### src/rtl/memif_apb.sv
// Bridges a single-cycle memory request port onto an APB master (SETUP/ACCESS),
// returning a one-cycle completion pulse with registered read data and error flag.
module memif_apb #(
  parameter int ADDR_WIDTH     = 32,
  parameter int DATA_WIDTH     = 32,
  parameter int TIMEOUT_CYCLES = 16
) (
  input  logic                    clk_i,
  input  logic                    arst_ni,
  input  logic                    mreq_i,
  input  logic [ADDR_WIDTH-1:0]   maddr_i,
  input  logic                    mwe_i,
  input  logic [DATA_WIDTH-1:0]   mwdata_i,
  input  logic [DATA_WIDTH/8-1:0] mstrb_i,
  output logic                    mack_o,
  output logic [DATA_WIDTH-1:0]   mrdata_o,
  output logic                    mresp_o,
  output logic                    busy_o,
  output logic                    psel_o,
  output logic                    penable_o,
  output logic                    pwrite_o,
  output logic [ADDR_WIDTH-1:0]   paddr_o,
  output logic [DATA_WIDTH-1:0]   pwdata_o,
  output logic [DATA_WIDTH/8-1:0] pstrb_o,
  input  logic                    pready_i,
  input  logic                    pslverr_i,
  input  logic [DATA_WIDTH-1:0]   prdata_i,
  output logic [1:0]              state_o
);

  localparam int STRB_W = DATA_WIDTH / 8;
  localparam int CNT_W  = (TIMEOUT_CYCLES > 0) ? $clog2(TIMEOUT_CYCLES + 1) : 1;

  localparam logic [1:0] ST_IDLE   = 2'd0;
  localparam logic [1:0] ST_SETUP  = 2'd1;
  localparam logic [1:0] ST_ACCESS = 2'd2;

  logic [1:0]       state_q;
  logic [CNT_W-1:0] cnt_q;
  logic             timeout_hit;

  // The counter only ever reaches TIMEOUT_CYCLES-1 before the FSM leaves ACCESS.
  always_comb begin
    timeout_hit = 1'b0;
    if (TIMEOUT_CYCLES > 0) begin
      timeout_hit = (cnt_q == CNT_W'(TIMEOUT_CYCLES - 1));
    end
  end

  always_ff @(posedge clk_i or negedge arst_ni) begin
    if (!arst_ni) begin
      state_q  <= ST_IDLE;
      cnt_q    <= '0;
      pwrite_o <= 1'b0;
      paddr_o  <= '0;
      pwdata_o <= '0;
      pstrb_o  <= '0;
      mack_o   <= 1'b0;
      mrdata_o <= '0;
      mresp_o  <= 1'b0;
    end else begin
      mack_o <= 1'b0;
      case (state_q)
        ST_IDLE: begin
          if (mreq_i) begin
            paddr_o  <= maddr_i;
            pwrite_o <= mwe_i;
            pwdata_o <= mwdata_i;
            pstrb_o  <= mwe_i ? mstrb_i : {STRB_W{1'b0}};
            state_q  <= ST_SETUP;
          end
        end
        ST_SETUP: begin
          cnt_q   <= '0;
          state_q <= ST_ACCESS;
        end
        ST_ACCESS: begin
          if (pready_i) begin
            mack_o   <= 1'b1;
            mresp_o  <= pslverr_i;
            mrdata_o <= pwrite_o ? {DATA_WIDTH{1'b0}} : prdata_i;
            state_q  <= ST_IDLE;
          end else if (timeout_hit) begin
            mack_o   <= 1'b1;
            mresp_o  <= 1'b1;
            mrdata_o <= '0;
            state_q  <= ST_IDLE;
          end else if (TIMEOUT_CYCLES > 0) begin
            cnt_q <= cnt_q + 1'b1;
          end
        end
        default: state_q <= ST_IDLE;
      endcase
    end
  end

  assign psel_o    = (state_q == ST_SETUP) || (state_q == ST_ACCESS);
  assign penable_o = (state_q == ST_ACCESS);
  assign busy_o    = psel_o;
  assign state_o   = state_q;

endmodule

### config.mk
export PLATFORM = asap7
export DESIGN_NAME = memif_apb
export DESIGN_NICKNAME = d
export VERILOG_FILES = /design/src/rtl/memif_apb.sv
export SDC_FILE = /design/constraint.sdc
export NUM_CORES = 1
export LEC_CHECK = 0
export BUFFER_PORTS_ARGS = -buffer_cell BUFx2_ASAP7_75t_R
export CAP_MARGIN = 15
export CORE_MARGIN = 0.75
export CORE_UTILIZATION = 45
export CORNER = BC
export DETAILED_ROUTE_END_ITERATION = 8
export PLACE_DENSITY = 0.83
export SYNTH_ARGS = -nofsm -noshare
export SYNTH_HDL_FRONTEND = slang
export SYNTH_SLANG_ARGS = --single-unit
export TNS_END_PERCENT = 50
### constraint.sdc
# times in ps, capacitances in fF
create_clock -name clk_i -period 149 [get_ports clk_i]
set_input_delay 14.9 -clock clk_i [delete_from_list [all_inputs] [get_ports clk_i]]
set_output_delay 14.9 -clock clk_i [all_outputs]
set_load 0.5 [all_outputs]
==> results of run 1 <==
metrics by stage:
step / instance area, µm² / setup slack (ps)
after CTS: 125 / -30.9
after global routing: 128 / -36.9
after global placement: 104 / -5.63
final: 128 / -32.5
after floorplan: 85.0 / -16.1
after detailed placement: 104 / -7.77
routing by layer:
layer / track usage, % / share of wire, % / vias to the layer above
M5: 4.14 / 4.0 / 0
M6: 0 / 0 / 0
M7: 0 / 0 / -
M1: - / - / 2840
M4: 5.65 / 15 / 130
M3: 28.5 / 51 / 863
M2: 28.2 / 30 / 4165
worst max-delay path by stage:
stage	startpoint	slack (ps)	endpoint	depth (start not counted)
global placement	state_o[0]$_DFFE_PN0P_	-6	pwdata_o[23]$_DFFE_PN0P_	5
finish	state_o[0]$_DFFE_PN0P_	-33	mresp_o$_DFFE_PN0P_	8
global route	state_o[1]$_DFFE_PN0P_	-37	psel_o	3
detailed placement	state_o[0]$_DFFE_PN0P_	-8	pwdata_o[30]$_DFFE_PN0P_	5
floorplan	cnt_q[0]$_DFFE_PN0P_	-16	mrdata_o[24]$_DFFE_PN0P_	5
CTS	state_o[1]$_DFFE_PN0P_	-31	penable_o	4
critical path, stage by stage, from the launching register on:
cell	delay (ps)
DFFASRHQNx1_ASAP7_75t_R	52
BUFx3_ASAP7_75t_R	19
BUFx6f_ASAP7_75t_R	13
INVx4_ASAP7_75t_R	5
BUFx6f_ASAP7_75t_R	12
BUFx6f_ASAP7_75t_R	12
BUFx12f_ASAP7_75t_R	13
OR4x1_ASAP7_75t_R	24
OA211x2_ASAP7_75t_R	25
kinds of logic (layout without fill, tap and decap cells):
family | Yosys count | after routing | synth area share, %
xor+xnor | 1 | 1 | 0.201
simple gates | 149 | 149 | 17.9
compound gates | 149 | 149 | 18.9
buf+inv | 158 | 586 | 10.8
flops | 110 | 110 | 52.2
other cells | 1 | 110 | 0.0547
sequential cells by signal (all words and copies together) (netlist names):
| name | flops |
|---|---|
| pwrite_o | 1 |
| state_o | 2 |
| paddr_o | 32 |
| pwdata_o | 32 |
| mresp_o | 1 |
| cnt_q | 5 |
| mack_o | 1 |
| mrdata_o | 32 |
| pstrb_o | 4 |
cell usage in the layout, fill, tap and decap left out, drive strengths merged:
| cell type | n |
|---|---|
| BUF | 469 |
| INV | 115 |
| DFFASRHQN | 110 |
| TIEHI | 110 |
| AO21 | 70 |
| AND2 | 65 |
| OA21 | 37 |
| OA211 | 36 |
| OR3 | 34 |
| AND5 | 32 |
| AND3 | 5 |
| OR4 | 5 |
| OAI21 | 3 |
| AOI221 | 2 |
| NAND2 | 2 |
| NOR2 | 2 |
| OR2 | 2 |
| CKINVDC | 2 |
| XOR2 | 1 |
| NAND3 | 1 |
| OR5 | 1 |
| AO31 | 1 |
power by group through the flow:
stage          combinational, mW  sequential [mW]  clock, mW
6_report                    3.77             2.05      0.605
5_1_grt                     3.89             2.07      0.635
4_1_cts                     3.50             2.03      0.603
3_5_place_dp                2.91             2.07          0
3_3_place_gp                2.89             2.06          0
2_1_floorplan               2.03             2.05          0
area by class of cell:
cell class                      instances  area, µm²  area share (%)
Multi-Input combinational cell        299       31.2            24.4
Timing Repair inverter                  1      0.146           0.114
Tap cell                               98       2.86            2.24
Timing Repair Buffer                  459       40.0            31.3
Clock inverter                          6       1.05           0.822
Clock buffer                           10      0.991           0.776
Sequential cell                       110       41.7            32.6
Tie cell                              110       4.81            3.77
Inverter                              110       4.97            3.89
timing repair:
item / CTS / global route
hold buffers: 174 / 1
hold endpoints to repair: 119 / 1
gates resized for setup: 89 / 34
gates cloned: 15 / 2
setup buffers: 18 / 2
endpoints found under the setup margin: 109 / 115
pin swaps: 49 / 26
==> impl_metrics.xml, run 1 <==
<?xml version="1.0" encoding="UTF-8"?>
<metrics>
  <group name="logic_synthesis">
    <metric name="yosys-top-cells-area" unit="">DFFASRHQNx1_ASAP7_75t_R (52%), AO21x1_ASAP7_75t_R (7.7%), AND2x2_ASAP7_75t_R (7.1%)</metric>
    <metric name="number_of_flip_flops_and_latches_in_the_synthesized_netlist" unit="">110</metric>
    <metric name="post-synth-top-area-fraction" unit="%">52.2</metric>
    <metric name="yosysSeqAreaShare" unit="%">52.2</metric>
    <metric name="post_synth_instance_area" unit="µm²">79.9</metric>
    <metric name="postSynthCellCount" unit="">568</metric>
    <metric name="yosys_warnings" unit="">1</metric>
    <metric name="synth.distinct_cells" unit="">27</metric>
    <metric name="async_flop_share" unit="%">100</metric>
    <metric name="synth.most_common_cell" unit="">DFFASRHQNx1_ASAP7_75t_R</metric>
    <metric name="yosys-top-cells-count" unit="">DFFASRHQNx1_ASAP7_75t_R (110), INVx1_ASAP7_75t_R (109), AO21x1_ASAP7_75t_R (70)</metric>
    <metric name="synth_ff_type" unit="">DFFASRHQNx1_ASAP7_75t_R</metric>
    <metric name="synth.largest_area_cell" unit="">DFFASRHQNx1_ASAP7_75t_R</metric>
    <metric name="mean_instance_size_in_the_synthesized_netlist" unit="µm²">0.141</metric>
  </group>
  <group name="sta">
    <metric name="finalMaxSlewViolations" unit="">0</metric>
    <metric name="final_hold_viol_count" unit="">0</metric>
    <metric name="least_setup_slack_across_all_paths_after_layout" unit="ps">-32.5</metric>
    <metric name="setup-violations-final" unit="">113</metric>
    <metric name="setup-tns-final" unit="ps">-2738</metric>
    <metric name="timing.hold.ws" unit="ps">4.87</metric>
    <metric name="rsz_0062_raised_after_global_routing" unit="">true</metric>
    <metric name="max_slew_margin" unit="%">80.8</metric>
    <metric name="min_period_over_period" unit="%">122</metric>
    <metric name="timing_worst_slew_pin_value" unit="ps">61.3</metric>
    <metric name="timing.final.crit_period" unit="ps">182</metric>
    <metric name="fmax" unit="MHz">5510</metric>
    <metric name="final.setup_skew" unit="ps">3.48</metric>
  </group>
  <group name="setup_path">
    <metric name="timing.reg2reg.setup_slack" unit="ps">-33</metric>
    <metric name="criticalPathCategory" unit="">flop to flop</metric>
    <metric name="worst-r2r-cell-count" unit="">8</metric>
    <metric name="kind_of_launch_point_of_the_worst_setup_path" unit="">flop</metric>
    <metric name="crit_fanout" unit="">11</metric>
    <metric name="r2r_end" unit="">mresp_o$_DFFE_PN0P_</metric>
    <metric name="worst_setup_path_end_kind" unit="">flop</metric>
    <metric name="crit_path_required_time" unit="ps">196</metric>
    <metric name="rr_startpoint" unit="">state_o[0]$_DFFE_PN0P_</metric>
    <metric name="timing.critical_path.arrival" unit="ps">229</metric>
  </group>
  <group name="pwr">
    <metric name="power_per_cell_area" unit="nW/µm²">50300</metric>
    <metric name="sw_frac_of_total" unit="%">34.2</metric>
    <metric name="combinational_fraction_of_design_power" unit="%">58.7</metric>
    <metric name="power.net_switching" unit="mW">2.20</metric>
    <metric name="p_leak" unit="nW">71.2</metric>
    <metric name="totalPowerFinal" unit="mW">6.42</metric>
    <metric name="p_int" unit="mW">4.23</metric>
    <metric name="seq_power_share" unit="%">31.9</metric>
    <metric name="pwr-share-clk" unit="%">9.4</metric>
    <metric name="irDropWorstVdd" unit="µV">17000</metric>
  </group>
  <group name="grt">
    <metric name="grtUsageTotal" unit="%">13.6</metric>
    <metric name="first_global_vias" unit="">7489</metric>
    <metric name="grt_pass1_wl" unit="µm">3870</metric>
    <metric name="grt_start_max_net_pins" unit="">33</metric>
    <metric name="grt_overflow" unit="">0</metric>
  </group>
  <group name="clock_network">
    <metric name="tritoncts" unit="">done</metric>
    <metric name="cts.reportedPaths.clkPinSlew" unit="ps">25</metric>
    <metric name="tritoncts.num_buffers" unit="">9</metric>
    <metric name="cts_root_buf" unit="">BUFx4_ASAP7_75t_R</metric>
    <metric name="ctsHtreeMaxLevel" unit="">3</metric>
    <metric name="ctsLongestPathBuffers" unit="">2</metric>
    <metric name="clock-sinks" unit="">110</metric>
    <metric name="clk_latency" unit="ps">50</metric>
  </group>
  <group name="status">
    <metric name="run_status" unit="">complete, but fails checks</metric>
    <metric name="violations_in_the_final_reports" unit="">setup timing</metric>
  </group>
  <group name="route">
    <metric name="routed_via_density" unit="">6.65</metric>
    <metric name="detail_route.drc_violations" unit="">0</metric>
    <metric name="vias" unit="">7998</metric>
    <metric name="detailroute.wirelength.m3" unit="µm">1310</metric>
    <metric name="drt-m2-wl" unit="µm">772</metric>
    <metric name="first_pass_iters" unit="">4</metric>
    <metric name="first_iter_violations" unit="">291</metric>
    <metric name="wl_per_cell" unit="µm">2.13</metric>
    <metric name="wl_m4" unit="µm">385</metric>
    <metric name="drt-total-wl" unit="µm">2570</metric>
    <metric name="ant_nets" unit="">0</metric>
  </group>
  <group name="placement">
    <metric name="place.port_buffers" unit="">213</metric>
    <metric name="numPlacedInstances" unit="">976</metric>
    <metric name="gp_congestion" unit="">0.559</metric>
    <metric name="hpwlAfterDp" unit="µm">1350</metric>
  </group>
  <group name="die">
    <metric name="coreArea" unit="µm²">176</metric>
    <metric name="die_y" unit="µm">14.8</metric>
    <metric name="fp.dieW" unit="µm">14.8</metric>
    <metric name="die_area" unit="µm²">220</metric>
    <metric name="initial_cell_density_of_the_core" unit="%">45.5</metric>
    <metric name="io-pin-count" unit="">214</metric>
    <metric name="core.rowCount" unit="">49</metric>
  </group>
  <group name="cells_and_area">
    <metric name="layout-area-overhead-vs-synth" unit="%">59.8</metric>
    <metric name="layout-drive-gt1-share" unit="%">57.1</metric>
    <metric name="finalCoreUtilization" unit="%">72.7</metric>
    <metric name="fin_nets" unit="">1206</metric>
    <metric name="layoutNonFillerInstCount" unit="">1203</metric>
    <metric name="num-fill-cells" unit="">657</metric>
    <metric name="n_antenna_cell" unit="">0</metric>
  </group>
  <group name="job">
    <metric name="max_cap_viol_count" unit="">0</metric>
  </group>
  <group name="hold_path">
    <metric name="min-delay-path-class" unit="">input pin to async pin</metric>
  </group>
</metrics>
Note: power is estimated with default switching activity, not from simulation.
==> run 2, diff against run 1 <==
--- a/config.mk
+++ b/config.mk
@@ -7,10 +7,12 @@
 export LEC_CHECK = 0
 export BUFFER_PORTS_ARGS = -buffer_cell BUFx2_ASAP7_75t_R
 export CAP_MARGIN = 15
+export CORE_ASPECT_RATIO = 1.2
 export CORE_MARGIN = 0.75
 export CORE_UTILIZATION = 45
 export CORNER = BC
 export DETAILED_ROUTE_END_ITERATION = 8
+export GPL_ROUTABILITY_DRIVEN = 0
 export PLACE_DENSITY = 0.83
 export SYNTH_ARGS = -nofsm -noshare
 export SYNTH_HDL_FRONTEND = slang
==> impl_metrics.xml, run 2 (synthesis gave the netlist of run 1 again) <==
<?xml version="1.0" encoding="UTF-8"?>
<metrics>
  <group name="status">
    <metric name="run_status" unit="">complete, but fails checks</metric>
    <metric name="violations_in_the_final_reports" unit="">setup timing</metric>
  </group>
  <group name="pwr">
    <metric name="p_leak" unit="nW">74.9</metric>
    <metric name="irDropWorstVdd" unit="µV">15400</metric>
    <metric name="totalPowerFinal" unit="mW">6.58</metric>
    <metric name="power_per_cell_area" unit="nW/µm²">49600</metric>
  </group>
  <group name="die">
    <metric name="fp.dieW" unit="µm">13.7</metric>
    <metric name="die_y" unit="µm">16.1</metric>
    <metric name="io-pin-count" unit="">214</metric>
    <metric name="initial_cell_density_of_the_core" unit="%">46.0</metric>
    <metric name="core.rowCount" unit="">53</metric>
    <metric name="coreArea" unit="µm²">174</metric>
    <metric name="die_area" unit="µm²">220</metric>
  </group>
  <group name="grt">
    <metric name="grt_overflow" unit="">0</metric>
    <metric name="grtUsageTotal" unit="%">14.1</metric>
    <metric name="use_m4" unit="%">4.86</metric>
    <metric name="grt_pass1_wl" unit="µm">3930</metric>
    <metric name="first_global_vias" unit="">7808</metric>
    <metric name="grt_use_m2" unit="%">28.5</metric>
    <metric name="grt_start_max_net_pins" unit="">47</metric>
    <metric name="m3_resource_use_gr" unit="%">31.5</metric>
    <metric name="grt-busiest-layer" unit="">M3</metric>
  </group>
  <group name="sta">
    <metric name="least_setup_slack_across_all_paths_after_layout" unit="ps">-30.5</metric>
    <metric name="setup-violations-final" unit="">115</metric>
    <metric name="fmax" unit="MHz">5570</metric>
    <metric name="max_slew_margin" unit="%">67.5</metric>
    <metric name="final_hold_viol_count" unit="">0</metric>
    <metric name="timing.final.crit_period" unit="ps">180</metric>
    <metric name="min_period_over_period" unit="%">120</metric>
    <metric name="final.setup_skew" unit="ps">3.65</metric>
    <metric name="timing_worst_slew_pin_value" unit="ps">104</metric>
    <metric name="rsz_0062_raised_after_global_routing" unit="">true</metric>
    <metric name="finalMaxSlewViolations" unit="">0</metric>
  </group>
  <group name="route">
    <metric name="first_iter_violations" unit="">194</metric>
    <metric name="vias" unit="">8138</metric>
    <metric name="routed_via_density" unit="">6.69</metric>
    <metric name="first_pass_iters" unit="">4</metric>
    <metric name="ant_nets" unit="">0</metric>
    <metric name="drt-total-wl" unit="µm">2640</metric>
    <metric name="wl_per_cell" unit="µm">2.17</metric>
    <metric name="detail_route.drc_violations" unit="">0</metric>
  </group>
  <group name="placement">
    <metric name="numPlacedInstances" unit="">989</metric>
    <metric name="place.port_buffers" unit="">213</metric>
    <metric name="post_dp_cell_area" unit="µm²">104</metric>
    <metric name="hpwlAfterDp" unit="µm">1370</metric>
  </group>
  <group name="cells_and_area">
    <metric name="layout_commonest_cell" unit="">BUFx2_ASAP7_75t_R</metric>
    <metric name="final-seq-area" unit="µm²">41.7</metric>
    <metric name="reg_top3" unit="">mrdata_o: 32 flops, paddr_o: 32 flops, pwdata_o: 32 flops</metric>
    <metric name="fin_nets" unit="">1212</metric>
    <metric name="post-route-cell-area" unit="µm²">133</metric>
    <metric name="n_antenna_cell" unit="">0</metric>
    <metric name="layout-drive-gt1-share" unit="%">59.3</metric>
    <metric name="num-fill-cells" unit="">684</metric>
    <metric name="layout-area-overhead-vs-synth" unit="%">66.0</metric>
    <metric name="layout.cells.most_common_list" unit="">BUFx2_ASAP7_75t_R (381), DFFASRHQNx1_ASAP7_75t_R (110), TIEHIx1_ASAP7_75t_R (110)</metric>
    <metric name="layoutNonFillerInstCount" unit="">1217</metric>
    <metric name="multi_input_area" unit="µm²">36.3</metric>
    <metric name="finalCoreUtilization" unit="%">76.3</metric>
  </group>
  <group name="clock_network">
    <metric name="clk_latency" unit="ps">51</metric>
    <metric name="cts.reportedPaths.clkPinSlew" unit="ps">23</metric>
    <metric name="tritoncts" unit="">done</metric>
    <metric name="ctsLongestPathBuffers" unit="">2</metric>
    <metric name="tritoncts.num_buffers" unit="">9</metric>
    <metric name="ctsHtreeMaxLevel" unit="">3</metric>
    <metric name="clock-sinks" unit="">110</metric>
    <metric name="cts_root_buf" unit="">BUFx4_ASAP7_75t_R</metric>
  </group>
  <group name="setup_path">
    <metric name="timing.critical_path.arrival" unit="ps">165</metric>
    <metric name="worst_setup_path_end_kind" unit="">output pin</metric>
    <metric name="kind_of_launch_point_of_the_worst_setup_path" unit="">flop</metric>
    <metric name="crit_path_required_time" unit="ps">134</metric>
    <metric name="crit_fanout" unit="">4</metric>
    <metric name="criticalPathCategory" unit="">flop to output pin</metric>
  </group>
  <group name="hold_path">
    <metric name="min-delay-path-class" unit="">input pin to flop</metric>
  </group>
  <group name="job">
    <metric name="max_cap_viol_count" unit="">0</metric>
  </group>
</metrics>
-- run 2: changes by cell type in the layout (fill, tap and decap cells not counted), moves of 3 or more --
cell                 previous run  this run
BUFx2_ASAP7_75t_R             384       381
AND2x2_ASAP7_75t_R             40        19
BUFx6f_ASAP7_75t_R             22        45
BUFx12f_ASAP7_75t_R            23        11
AND2x4_ASAP7_75t_R             25        46
AND5x1_ASAP7_75t_R             32        10
AND5x2_ASAP7_75t_R              0        22
-- run 2: report_power, final --
group / internal (mW) / leakage (nW) / switching [mW]
Clock: 0.246 / 1.42 / 0.402
Combinational: 2.22 / 60.6 / 1.67
Sequential: 1.86 / 12.9 / 0.181
-- run 2: path summary, 6_finish.rpt --
kind / startpoint / end / slack, ps / cells past startpoint
setup reg to reg: state_o[1]$_DFFE_PN0P_ / pwdata_o[6]$_DFFE_PN0P_ / -22 / 7
max in group asynchronous: arst_ni / state_o[0]$_DFFE_PN0P_ / 94 / 5
hold reg to reg: pwdata_o[18]$_DFFE_PN0P_ / pwdata_o[18]$_DFFE_PN0P_ / 48 / 2
min in group asynchronous: arst_ni / paddr_o[5]$_DFFE_PN0P_ / 12 / 5
setup / recovery: state_o[0]$_DFFE_PN0P_ / busy_o / -31 / 4
hold / removal: prdata_i[3] / mrdata_o[3]$_DFFE_PN0P_ / 2 / 3
-- run 2: routing by layer --
layer	vias up	wire length, µm
M7	-	0
M6	0	0
M5	0	115
M4	139	356
M3	812	1420
M2	4335	748
M1	2852	-
-- run 2: timing repair --
| action | 4_1_cts | 5_1_grt |
|---|---|---|
| endpoints found under the setup margin | 109 | 115 |
| hold buffers | 172 | 1 |
| endpoints found under the hold margin | 119 | 1 |
| pin swaps | 37 | 19 |
| resized for setup | 126 | 49 |
| gates cloned | 16 | 3 |
| setup buffers | 20 | 4 |
-- run 2: final cells by class --
| cell class | instances | area share, % |
|---|---|---|
| sequential | 110 | 31.4 |
| timing repair buffer | 465 | 30.2 |
| multi-input combinational | 299 | 27.3 |
| inverter | 110 | 3.70 |
| tie | 110 | 3.63 |
| tap | 106 | 2.33 |
| clock buffer | 11 | 1.00 |
| clock inverter | 5 | 0.352 |
| timing repair inverter | 1 | 0.0440 |
-- run 2: stage by stage --
| stage | hold WS [ps] | setup WS (ps) | setup TNS (ps) |
|---|---|---|---|
| finish | 2.14 | -30.5 | -1895 |
| global placement | 23.6 | -4.38 | -69.3 |
| CTS | 0.0596 | -30.6 | -1766 |
| detailed placement | 23.0 | -5.68 | -122 |
| global route | 1.01 | -36.2 | -2301 |
| floorplan | -2.00 | -16.1 | -428 |
-- run 2: critical path: stages, from the launching register on --
cell                     delay, ps
DFFASRHQNx1_ASAP7_75t_R         46
BUFx3_ASAP7_75t_R               18
BUFx6f_ASAP7_75t_R              13
XOR2x2_ASAP7_75t_R              25
BUFx3_ASAP7_75t_R               12
==> run 3, diff against run 2 <==
--- a/config.mk
+++ b/config.mk
@@ -13,7 +13,7 @@
 export CORNER = BC
 export DETAILED_ROUTE_END_ITERATION = 8
 export GPL_ROUTABILITY_DRIVEN = 0
-export PLACE_DENSITY = 0.83
+export PLACE_DENSITY = 0.8
 export SYNTH_ARGS = -nofsm -noshare
 export SYNTH_HDL_FRONTEND = slang
 export SYNTH_SLANG_ARGS = --single-unit
==> constraint.sdc (replaced) <==
# times in ps, capacitances in fF
create_clock -name clk_i -period 210 [get_ports clk_i]
set_input_delay 21 -clock clk_i [delete_from_list [all_inputs] [get_ports clk_i]]
set_output_delay 21 -clock clk_i [all_outputs]
set_load 0.5 [all_outputs]
==> impl_metrics.xml, run 3 (synthesis gave the netlist of run 1 again) <==
<?xml version="1.0" encoding="UTF-8"?>
<metrics>
  <group name="pwr">
    <metric name="sw_frac_of_total" unit="%">34.2</metric>
    <metric name="power_per_cell_area" unit="nW/µm²">35800</metric>
    <metric name="pwr-share-clk" unit="%">10.8</metric>
    <metric name="p_int" unit="mW">2.60</metric>
    <metric name="power.net_switching" unit="mW">1.35</metric>
    <metric name="combinational_fraction_of_design_power" unit="%">52.7</metric>
    <metric name="seq_power_share" unit="%">36.5</metric>
    <metric name="totalPowerFinal" unit="mW">3.95</metric>
    <metric name="p_leak" unit="nW">53.8</metric>
    <metric name="irDropWorstVdd" unit="µV">8460</metric>
  </group>
  <group name="setup_path">
    <metric name="worst-r2r-cell-count" unit="">5</metric>
    <metric name="r2r_end" unit="">pwdata_o[20]$_DFFE_PN0P_</metric>
    <metric name="crit_fanout" unit="">37</metric>
    <metric name="setup.worst_path.start" unit="">state_o[1]$_DFFE_PN0P_</metric>
    <metric name="timing.reg2reg.setup_slack" unit="ps">19</metric>
    <metric name="timing.critical_path.arrival" unit="ps">180</metric>
    <metric name="crit_path_required_time" unit="ps">189</metric>
    <metric name="kind_of_launch_point_of_the_worst_setup_path" unit="">flop</metric>
    <metric name="critical_path.endpoint" unit="">penable_o</metric>
    <metric name="criticalPathCategory" unit="">flop to output pin</metric>
    <metric name="rr_startpoint" unit="">state_o[0]$_DFFE_PN0P_</metric>
    <metric name="worst_setup_path_end_kind" unit="">output pin</metric>
  </group>
  <group name="sta">
    <metric name="setup-tns-final" unit="ps">0</metric>
    <metric name="final.setup_skew" unit="ps">3.63</metric>
    <metric name="timing.final.crit_period" unit="ps">201</metric>
    <metric name="min_period_over_period" unit="%">95.8</metric>
    <metric name="setup-violations-final" unit="">0</metric>
    <metric name="max_slew_margin" unit="%">60.5</metric>
    <metric name="rsz_0062_raised_after_global_routing" unit="">false</metric>
    <metric name="final_hold_viol_count" unit="">0</metric>
    <metric name="timing_worst_slew_pin_value" unit="ps">126</metric>
    <metric name="finalMaxSlewViolations" unit="">0</metric>
    <metric name="fmax" unit="MHz">4970</metric>
    <metric name="timing.hold.ws" unit="ps">1.98</metric>
  </group>
  <group name="route">
    <metric name="drt-m2-wl" unit="µm">639</metric>
    <metric name="wl_m4" unit="µm">323</metric>
    <metric name="ant_nets" unit="">0</metric>
    <metric name="first_iter_violations" unit="">174</metric>
    <metric name="drt-total-wl" unit="µm">1970</metric>
    <metric name="vias" unit="">6892</metric>
    <metric name="wl_per_cell" unit="µm">1.83</metric>
    <metric name="highest_metal_layer_used_by_the_detailed_router" unit="">M5</metric>
    <metric name="detail_route.drc_violations" unit="">0</metric>
    <metric name="routed_via_density" unit="">6.40</metric>
    <metric name="first_pass_iters" unit="">4</metric>
    <metric name="detailroute.wirelength.m3" unit="µm">935</metric>
  </group>
  <group name="cells_and_area">
    <metric name="fin_nets" unit="">1072</metric>
    <metric name="finalCoreUtilization" unit="%">63.5</metric>
    <metric name="layout-drive-gt1-share" unit="%">50.9</metric>
    <metric name="layout_commonest_cell" unit="">BUFx2_ASAP7_75t_R</metric>
    <metric name="layout.cells.most_common_list" unit="">BUFx2_ASAP7_75t_R (308), DFFASRHQNx1_ASAP7_75t_R (110), TIEHIx1_ASAP7_75t_R (110)</metric>
    <metric name="layoutNonFillerInstCount" unit="">1077</metric>
    <metric name="n_antenna_cell" unit="">0</metric>
    <metric name="layout-area-overhead-vs-synth" unit="%">38.1</metric>
    <metric name="reg_top3" unit="">mrdata_o: 32 flops, paddr_o: 32 flops, pwdata_o: 32 flops</metric>
    <metric name="num-fill-cells" unit="">857</metric>
  </group>
  <group name="die">
    <metric name="fp.dieW" unit="µm">13.7</metric>
    <metric name="initial_cell_density_of_the_core" unit="%">46.0</metric>
    <metric name="io-pin-count" unit="">214</metric>
    <metric name="coreArea" unit="µm²">174</metric>
    <metric name="die_y" unit="µm">16.1</metric>
    <metric name="die_area" unit="µm²">220</metric>
    <metric name="core.rowCount" unit="">53</metric>
  </group>
  <group name="clock_network">
    <metric name="ctsLongestPathBuffers" unit="">2</metric>
    <metric name="cts_root_buf" unit="">BUFx4_ASAP7_75t_R</metric>
    <metric name="cts.reportedPaths.clkPinSlew" unit="ps">26</metric>
    <metric name="post_cts_setup_buffers" unit="">0</metric>
    <metric name="tritoncts.num_buffers" unit="">9</metric>
    <metric name="ctsHtreeMaxLevel" unit="">3</metric>
    <metric name="clk_latency" unit="ps">51</metric>
    <metric name="tritoncts" unit="">done</metric>
    <metric name="clock-sinks" unit="">110</metric>
  </group>
  <group name="placement">
    <metric name="place.port_buffers" unit="">213</metric>
    <metric name="numPlacedInstances" unit="">966</metric>
    <metric name="hpwlAfterDp" unit="µm">1300</metric>
  </group>
  <group name="grt">
    <metric name="grt_start_max_net_pins" unit="">72</metric>
    <metric name="grt_overflow" unit="">0</metric>
    <metric name="grtUsageTotal" unit="%">10.9</metric>
    <metric name="first_global_vias" unit="">6413</metric>
    <metric name="grt_pass1_wl" unit="µm">3090</metric>
  </group>
  <group name="job">
    <metric name="max_cap_viol_count" unit="">0</metric>
  </group>
  <group name="hold_path">
    <metric name="min-delay-path-class" unit="">input pin to flop</metric>
  </group>
  <group name="status">
    <metric name="run_status" unit="">finished, final reports clean</metric>
  </group>
</metrics>
[run 3: changes by cell type in the layout (fill, tap and decap cells not counted), moves of 11 or more]
cell                 change
BUFx3_ASAP7_75t_R       -19
BUFx12f_ASAP7_75t_R     -11
AND2x4_ASAP7_75t_R      -46
AND2x2_ASAP7_75t_R      +46
AND5x1_ASAP7_75t_R      +22
BUFx2_ASAP7_75t_R       -73
BUFx6f_ASAP7_75t_R      -36
AND5x2_ASAP7_75t_R      -22
[run 3: worst max-delay path, stage by stage (launching register included)]
cell	delay, ps
DFFASRHQNx1_ASAP7_75t_R	54
INVx1_ASAP7_75t_R	10
BUFx4f_ASAP7_75t_R	25
AND2x2_ASAP7_75t_R	26
BUFx2_ASAP7_75t_R	14
[run 3: power groups by stage]
stage,clock (mW),sequential (mW),combinational [mW]
finish,0.426,1.44,2.08
global placement,0,1.46,2.00
global route,0.453,1.46,2.18
CTS,0.433,1.44,2.06
detailed placement,0,1.46,2.02
floorplan,0,1.45,1.43
[run 3: worst min-delay path by stage]
stage / slack (ps) / end / cells past startpoint / from
after floorplan: 4 / cnt_q[0]$_DFFE_PN0P_ / 0 / arst_ni
after global placement: 44 / pwdata_o[18]$_DFFE_PN0P_ / 2 / arst_ni
after detailed placement: 43 / pwdata_o[17]$_DFFE_PN0P_ / 2 / arst_ni
after CTS: 0.1 / mrdata_o[23]$_DFFE_PN0P_ / 3 / prdata_i[23]
after global routing: 0.007 / mrdata_o[11]$_DFFE_PN0P_ / 3 / prdata_i[11]
final: 2 / paddr_o[13]$_DFFE_PN0P_ / 4 / maddr_i[13]
[run 3: per-stage QoR]
step / cell area (µm²) / setup WS (ps)
2_1_floorplan: 84.7 / 43.1
3_3_place_gp: 101 / 31.8
3_5_place_dp: 101 / 32.0
4_1_cts: 109 / -6.82
5_1_grt: 110 / 1.62
6_report: 110 / 8.75
[run 3: repair_timing]
item | 4_1_cts | 5_1_grt
pin swaps | 0 | 0
hold buffers | 79 | 16
endpoints found under the hold margin | 180 | 16
gates resized for setup | 2 | 8
setup endpoints to repair | 3 | 4
[run 3: final cells by class]
| class | count | area (µm²) | share of cell area (%) |
|---|---|---|---|
| Clock buffer | 9 | 0.919 | 0.832 |
| Inverter | 110 | 4.84 | 4.39 |
| Sequential cell | 110 | 41.7 | 37.8 |
| Timing Repair Buffer | 326 | 24.6 | 22.3 |
| Clock inverter | 7 | 0.904 | 0.819 |
| Tie cell | 110 | 4.81 | 4.36 |
| Multi-Input combinational cell | 299 | 29.5 | 26.8 |
| Tap cell | 106 | 3.09 | 2.80 |
[run 3: layer usage]
metal | GRT usage [%] | vias up
M7 | 0 | -
M3 | 20.7 | 626
M4 | 5.05 | 94
M6 | 0 | 0
M1 | - | 2573
M5 | 3.66 | 0
M2 | 24.7 | 3599
